==> config.mk <==
export PLATFORM = asap7
export DESIGN_NAME = alu_result_queue
export DESIGN_NICKNAME = d
export VERILOG_FILES = /design/src/rtl/alu_result_queue.sv
export SDC_FILE = /design/constraint.sdc
export NUM_CORES = 1
export LEC_CHECK = 0
export BUFFER_PORTS_ARGS = -buffer_cell BUFx2_ASAP7_75t_R
export CORE_UTILIZATION = 30
export CORNER = WC
export DETAILED_ROUTE_END_ITERATION = 8
export PLACE_DENSITY = 0.51
export SYNTH_ARGS = -nofsm -noshare
export SYNTH_HDL_FRONTEND = slang
export SYNTH_SLANG_ARGS = --single-unit
export TNS_END_PERCENT = 20
==> constraint.sdc <==
# times in ps, capacitances in fF
create_clock -name clk -period 740 [get_ports clk]
set_input_delay 148 -clock clk [delete_from_list [all_inputs] [get_ports clk]]
set_output_delay 148 -clock clk [all_outputs]
set_load 1 [all_outputs]
==> src/rtl/alu_result_queue.sv <==
// ALU result selector with sign/zero extension, status flags and a 2-entry
// valid/ready output queue; counts delivered results with saturation.
module alu_result_queue #(
  parameter int unsigned DATA_WIDTH = 8,
  parameter bit          SIGNED_EXT = 1'b1,
  parameter int unsigned CNT_WIDTH  = 16
) (
  input  logic                      clk,
  input  logic                      rst_n,
  input  logic                      flush,
  input  logic                      in_valid,
  output logic                      in_ready,
  input  logic [2:0]                opcode,
  input  logic [DATA_WIDTH:0]       result_sum,
  input  logic [DATA_WIDTH:0]       result_res,
  input  logic [2*DATA_WIDTH-1:0]   result_pro,
  input  logic [DATA_WIDTH-1:0]     result_and,
  input  logic [DATA_WIDTH-1:0]     result_or,
  input  logic [DATA_WIDTH-1:0]     result_nand,
  input  logic [DATA_WIDTH-1:0]     result_nor,
  input  logic [DATA_WIDTH-1:0]     result_xor,
  output logic                      out_valid,
  input  logic                      out_ready,
  output logic [2*DATA_WIDTH-1:0]   data,
  output logic                      flag_zero,
  output logic                      flag_neg,
  output logic                      flag_carry,
  output logic [CNT_WIDTH-1:0]      result_cnt
);

  localparam int unsigned W  = DATA_WIDTH;
  localparam int unsigned DW = 2 * DATA_WIDTH;

  typedef struct packed {
    logic [DW-1:0] data;
    logic          zero;
    logic          neg;
    logic          carry;
  } entry_t;

  logic [1:0]           count_q, count_d;
  entry_t               head_q, head_d;
  entry_t               tail_q, tail_d;
  logic                 out_valid_q, out_valid_d;
  logic                 in_ready_q, in_ready_d;
  logic [CNT_WIDTH-1:0] cnt_q, cnt_d;

  logic [DW-1:0] ext_c;
  logic          carry_c;
  entry_t        new_c;
  logic          push_c, pop_c;

  // Opcode select and extension to 2W
  always_comb begin
    ext_c   = '0;
    carry_c = 1'b0;
    case (opcode)
      3'b000: begin
        ext_c   = {{(W-1){SIGNED_EXT & result_sum[W]}}, result_sum};
        carry_c = result_sum[W];
      end
      3'b001: begin
        ext_c   = {{(W-1){SIGNED_EXT & result_res[W]}}, result_res};
        carry_c = result_res[W];
      end
      3'b010: ext_c = result_pro;
      3'b011: ext_c = {{W{1'b0}}, result_and};
      3'b100: ext_c = {{W{1'b0}}, result_or};
      3'b101: ext_c = {{W{1'b0}}, result_nand};
      3'b110: ext_c = {{W{1'b0}}, result_nor};
      3'b111: ext_c = {{W{1'b0}}, result_xor};
      default: ext_c = '0;
    endcase
  end

  always_comb begin
    new_c.data  = ext_c;
    new_c.zero  = (ext_c == '0);
    new_c.neg   = ext_c[DW-1];
    new_c.carry = carry_c;
  end

  assign push_c = in_valid & in_ready_q;
  assign pop_c  = out_valid_q & out_ready;

  // Queue next-state; flush overrides push and pop
  always_comb begin
    count_d = count_q;
    head_d  = head_q;
    tail_d  = tail_q;
    cnt_d   = cnt_q;
    if (flush) begin
      count_d = 2'd0;
    end else begin
      case (count_q)
        2'd0: begin
          if (push_c) begin
            head_d  = new_c;
            count_d = 2'd1;
          end
        end
        2'd1: begin
          if (push_c && pop_c) begin
            head_d = new_c;
          end else if (pop_c) begin
            count_d = 2'd0;
          end else if (push_c) begin
            tail_d  = new_c;
            count_d = 2'd2;
          end
        end
        2'd2: begin
          if (pop_c) begin
            head_d  = tail_q;
            count_d = 2'd1;
          end
        end
        default: count_d = 2'd0;
      endcase
      if (pop_c && (cnt_q != {CNT_WIDTH{1'b1}})) begin
        cnt_d = cnt_q + CNT_WIDTH'(1);
      end
    end
    out_valid_d = (count_d != 2'd0);
    in_ready_d  = (count_d != 2'd2);
  end

  always_ff @(posedge clk or negedge rst_n) begin
    if (!rst_n) begin
      count_q     <= 2'd0;
      head_q      <= '0;
      tail_q      <= '0;
      out_valid_q <= 1'b0;
      in_ready_q  <= 1'b1;
      cnt_q       <= '0;
    end else begin
      count_q     <= count_d;
      head_q      <= head_d;
      tail_q      <= tail_d;
      out_valid_q <= out_valid_d;
      in_ready_q  <= in_ready_d;
      cnt_q       <= cnt_d;
    end
  end

  assign in_ready   = in_ready_q;
  assign out_valid  = out_valid_q;
  assign data       = head_q.data;
  assign flag_zero  = head_q.zero;
  assign flag_neg   = head_q.neg;
  assign flag_carry = head_q.carry;
  assign result_cnt = cnt_q;

endmodule

# After elaboration in Yosys (flattened, before gate mapping)
# Index checks and enable logic that the tools add are counted.
totals:
  reg_bits: 58
  in_bits: 82
  out_inout_bits: 37
  wordCells: 55
classes:
  n_addsub: 1
  eq_ne: 14
  mux: 13
  bitwise: 5
  reduce_logical: 10
ops:
  columns: ["op", "count"]
  rows:
  - ["one-hot mux 16 bit (8 select lines)", 1]
  - ["two-way mux 19 bit", 3]
  - ["one-hot mux 19 bit (3 select lines)", 1]
  - ["adder 16 x 1 -> 16 bit (second input constant)", 1]
  - ["zero test 16 bit", 1]
  - ["!= test 16 bit (second input constant)", 1]
  - ["== test 3 bit (second input constant)", 4]
  - ["two-way mux 2 bit", 6]
  - ["AND reduction 5 bit", 2]
  - ["!= test 2 bit (second input constant)", 4]
  - ["== test 3 x 2 -> 1 bit (second input constant)", 2]
  - ["one-hot mux 2 bit (3 select lines)", 1]
  - ["== test 3 x 1 -> 1 bit (second input constant)", 1]
  - ["zero test 3 bit", 1]
  - ["inverter 1 bit", 3]
  - ["nonzero test 3 bit", 1]
  - ["AND 1 bit", 2]
  - ["== test 2 x 1 -> 1 bit (second input constant)", 1]
  - ["== test 2 bit (second input constant)", 1]
  - ["logical AND 1 bit", 2]
  - ["zero test 2 bit", 1]
  - ["one-hot mux 1 bit (2 select lines)", 1]
  - ["AND reduction 2 bit", 1]
  - ["nonzero test 2 bit", 1]

# Logic depth before layout (Yosys ltp)
depth:
  ltp_word: 7
  depth_mapped: 8
  mapped_depth_nobuf: 6

# Worst setup path before layout
# No wires, ideal clock.
synth_path:
  path_kind: "input port to flip-flop"
  startpoint: "input port opcode[1]"
  endpoint: "register head_q (netlist bit flag_zero)"
  t_arrival_ps: 484.1
  required_ps: 704.1
  setup_slack_ps: 220.0
  path_stages: 8
  path_buffers: 2
  path_cell_list: "BUFx2 INVx1 BUFx2 NAND2x1 OA222x2 AND3x1 AND5x1 AO221x1"
synth_via:
  elab_chain_len: 5
  word_cells_on_any_way: 13
  cone_classes: "eq/ne (7); mux (4); reduce/logical (2)"
synth_rtl:
  columns: ["element", "line", "source"]
  rows:
  - ["start, declared", "13", "input logic [2:0] opcode,"]
  - ["== test 3 bit (tied with other cells)", "57", "case (opcode)"]
  - ["one-hot mux 16 bit (8 select lines) *", "57", null]
  - ["zero test 16 bit *", "78", "new_c.zero = (ext_c == '0);"]
  - ["two-way mux 19 bit, on equally long branches", "103, 97", null]
  - ["one-hot mux 19 bit (3 select lines) *", "95", "case (count_q)"]
  - ["end signal, assigned", "131", "head_q <= '0;"]
  - ["end signal, assigned", "138", "head_q <= head_d;"]
  - ["end, declared", "42", "entry_t head_q, head_d;"]
# Mark *: on every way between the ends. The rest lies on a longest branch, timed or not. The select of a mux whose other input is x is not followed.
# A chain may end at the register's enable or synchronous reset.

# Worst setup path after layout
layout_path:
  startpoint: "register count_q[1]"
  endpoint: "register head_q (netlist bit data[4])"
layout_via:
  elab_chain_len: 3
  word_cells_on_any_way: 9
  cone_classes: "eq/ne (5); mux (1); reduce/logical (3)"
layout_rtl:
  columns: ["element", "line", "source"]
  rows:
  - ["start, declared", "41", "logic [1:0] count_q, count_d;"]
  - ["start signal, assigned", "137", "count_q <= count_d;"]
  - ["== test 2 x 1 -> 1 bit (tied with other cells)", "95", null]
  - ["!= test 2 bit (no line) / nonzero test 3 bit (equally long branches)", null, null]
  - ["AND reduction 5 bit (no line)", null, null]
# Several ways; a longest one is shown, not always the timed one.

==> impl_metrics.sql <==
INSERT INTO impl_metrics (metric_group, metric, value, unit) VALUES
('global_route', 'grt_max_degree', '40', ''),
('yosys', 'netlist_area', '52.5', 'µm²'),
('yosys', 'syn-instance-count', '388', ''),
('yosys', 'synth_seq_area_share', '0.405', ''),
('sta', 'maxSlewViolCount', '0', ''),
('final_layout', 'final_cell_mix', 'BUFx2_ASAP7_75t_R, DFFASRHQNx1_ASAP7_75t_R, TIEHIx1_ASAP7_75t_R', ''),
('pwr', 'fin_total_pwr', '0.245', 'mW'),
('sta', 'totalNegativeSetupSlack', '0', 'ps'),
('sta', 'holdWs', '77.2', 'ps'),
('sta', 'layout_min_cycle_time', '559', 'ps'),
('global_route', 'globalRouteTotalUtil', '0.0678', ''),
('clock_tree', 'cts_tree', 'built', ''),
('setup_path', 'critPathArrivalTime', '647', 'ps'),
('setup_path', 'critical-path-top-cell-by-count', 'NOR2x1_ASAP7_75t_R', ''),
('setup_path', 'worstSetupPathType', 'reg -> reg', ''),
('detailed_routing', 'drt.antenna.violating_nets', '0', ''),
('pwr', 'power_leakage', '606', 'nW'),
('clock_tree', 'postCtsSetupRepairBufs', '0', ''),
('clock_tree', 'cts-root-to-sink-buffers', '2', ''),
('pwr', 'p_sw_frac', '0.351', ''),
('place', 'port-buffer-count', '118', ''),
('clock_tree', 'cts_root_buffer', 'BUFx4_ASAP7_75t_R', ''),
('floorplanning', 'die-height', '15.2', 'µm'),
('run', 'max_cap_viol_count', '0', ''),
('clock_tree', 'clock-sinks', '56', ''),
('final_layout', 'layout-area-overhead-vs-synth', '25.3', '%'),
('setup_path', 'timing.critical_path.slowest_stage_cell', 'DFFASRHQNx1_ASAP7_75t_R', ''),
('setup_path', 'cp_cell_sequence', 'INVx1, AND2x2, AOI22x1, NOR2x1, BUFx2, NOR2x1, AO21x1', ''),
('final_layout', 'post-route-util', '0.385', ''),
('setup_path', 'cp-end-kind', 'flip-flop', ''),
('detailed_routing', 'route.vias.total', '4174', ''),
('sta', 'max_slew.worst_pin.slew', '228', 'ps'),
('sta', 'finalWorstSetupSlack', '181', 'ps'),
('setup_path', 'worst_r2r_path_depth', '7', ''),
('clock_tree', 'cts_repair_resize_count', '0', ''),
('sta', 'worst_clock_skew', '6.15', 'ps'),
('yosys', 'ys_warn_count', '1', ''),
('pwr', 'sequentialPowerShare', '0.487', ''),
('pwr', 'p_per_cell_area', '3730', 'nW/µm²'),
('place', 'detailedPlacementHpwl', '998', 'µm'),
('clock_tree', 'clock_latency', '90', 'ps'),
('detailed_routing', 'drt-pass1-iter-count', '4', ''),
('pwr', 'power.clock.fraction', '0.146', ''),
('pwr', 'share_comb_of_total_power', '0.367', ''),
('detailed_routing', 'drt-initial-drc-count', '122', ''),
('detailed_routing', 'wl', '1270', 'µm'),
('global_route', 'grt_remaining_overflow', '0', ''),
('detailed_routing', 'post_drt_via_cell_ratio', '6.45', ''),
('yosys', 'mapped_avg_cell_area', '0.135', 'µm²'),
('sta', 'setup_repair_after_global_routing_missed_its_margin', 'false', ''),
('clock_tree', 'htree_num_levels', '2', ''),
('sta', 'slew-limit-headroom', '0.287', ''),
('final_layout', 'mostFrequentLayoutCell', 'BUFx2_ASAP7_75t_R', ''),
('final_layout', 'finish.net_count', '632', ''),
('setup_path', 'cp.required', '828', 'ps'),
('floorplanning', 'coreArea', '171', 'µm²'),
('final_layout', 'final-instance-count-excl-fill', '647', ''),
('clock_tree', 'cts-hold-fix-buffers', '0', ''),
('status', 'outcome', 'completed', ''),
('worst_hold_path', 'holdCritPathClass', 'in -> async', ''),
('setup_path', 'crit_path_max_fanout', '16', ''),
('sta', 'fin_crit_sh', '0.755', ''),
('floorplanning', 'floorplan.initialDensity', '0.307', ''),
('pwr', 'p_int', '0.159', 'mW'),
('floorplanning', 'width_of_the_chip', '15.2', 'µm'),
('detailed_routing', 'route.detailed.wl_per_inst', '1.96', 'µm'),
('setup_path', 'worst_setup_path_start_kind', 'flip-flop', ''),
('sta', 'setup_violations', '0', ''),
('setup_path', 'critical-path-max-stage-delay', '119', 'ps'),
('pwr', 'power_spent_charging_and_discharging_nets', '0.0860', 'mW'),
('final_layout', 'finalInstanceArea', '65.7', 'µm²');
## path summary, 6_finish.rpt
check	startpoint	to	slack, ps
hold / removal	rst_n	result_cnt[11]	77
min in group clk	flush	out_valid	78
max in group asynchronous	rst_n	data[15]	503
hold reg to reg	tail_q[8]	tail_q[8]	82
setup reg to reg	count_q[1]	data[4]	181
setup / recovery	count_q[1]	data[4]	181
## cell type report
cell class / instances / area (µm²) / area share
multi-input combinational: 257 / 27.3 / 0.415
sequential: 56 / 21.2 / 0.323
timing repair buffer: 122 / 8.91 / 0.136
clock buffer: 6 / 0.583 / 0.00887
inverter: 52 / 2.27 / 0.0346
tie: 56 / 2.45 / 0.0373
clock inverter: 2 / 0.190 / 0.00288
tap: 96 / 2.80 / 0.0426
## critical path: cells and delay by family, from the launching register on
kind	cells	cell delay (ps)
and+or+nand+nor	3	207
buffers and inverters	2	154
DFF	1	119
AOI/OAI and AO/OA	2	73
## state kept, by name (all words and copies together), names as in the netlist
name,cells
tail_q,18
data,16
result_cnt,16
count_q,2
flag_carry,1
flag_zero,1
in_ready,1
out_valid,1
## per-layer routing
metal / vias to the layer above / routed length (µm) / share of wire / track usage
M1: 1606 / - / - / -
M2: 2246 / 529 / 0.42 / 0.165
M3: 256 / 544 / 0.43 / 0.118
M4: 66 / 132 / 0.10 / 0.0307
M5: 0 / 58 / 0.046 / 0.0214
M6: 0 / 0 / 0 / 0
M7: - / 0 / 0 / 0
## logic make-up (layout without fill, tap and decap cells)
group / count (synthesis) / after routing / share of synthesized area
AO/OA/AOI/OAI: 129 / 129 / 0.288
AND/OR/NAND/NOR: 120 / 120 / 0.208
buffers and inverters: 74 / 182 / 0.0739
flip-flops: 56 / 56 / 0.405
XOR/XNOR: 8 / 8 / 0.0247
other: 1 / 56 / 0.000834
## synth_stat cells
cell	instances	area share
AO21x1_ASAP7_75t_R	32	0.053
AND2x2_ASAP7_75t_R	42	0.070
AO22x1_ASAP7_75t_R	4	0.010
AOI21x1_ASAP7_75t_R	35	0.078
OAI21x1_ASAP7_75t_R	9	0.020
AOI211x1_ASAP7_75t_R	2	0.0067
AOI221x1_ASAP7_75t_R	2	0.0078
NAND2x1_ASAP7_75t_R	14	0.023
AO31x2_ASAP7_75t_R	1	0.0044
OA222x2_ASAP7_75t_R	1	0.0033
TIEHIx1_ASAP7_75t_R	1	0.00083
DFFASRHQNx1_ASAP7_75t_R	56	0.40
XNOR2x2_ASAP7_75t_R	7	0.021
OR4x1_ASAP7_75t_R	5	0.0097
NOR3x1_ASAP7_75t_R	2	0.0061
AND5x1_ASAP7_75t_R	2	0.0044
AO221x1_ASAP7_75t_R	12	0.033
AOI22x1_ASAP7_75t_R	7	0.019
XNOR2x1_ASAP7_75t_R	1	0.0033
INVx1_ASAP7_75t_R	52	0.043
OA211x2_ASAP7_75t_R	18	0.040
BUFx2_ASAP7_75t_R	22	0.031
OA21x2_ASAP7_75t_R	6	0.012
OR3x1_ASAP7_75t_R	13	0.022
OR2x2_ASAP7_75t_R	1	0.0017
AND3x1_ASAP7_75t_R	12	0.020
AND4x1_ASAP7_75t_R	7	0.014
OR5x1_ASAP7_75t_R	1	0.0022
NOR2x1_ASAP7_75t_R	21	0.035
## power by group through the flow
stage	sequential (mW)	clock [mW]	combinational [mW]
after detailed placement	0.122	0	0.0912
after global placement	0.122	0	0.0906
after global routing	0.122	0.0386	0.0964
after CTS	0.120	0.0365	0.0913
after floorplan	0.118	0	0.0649
final	0.120	0.0358	0.0900
No activity file was read; power rests on OpenSTA's default activity.
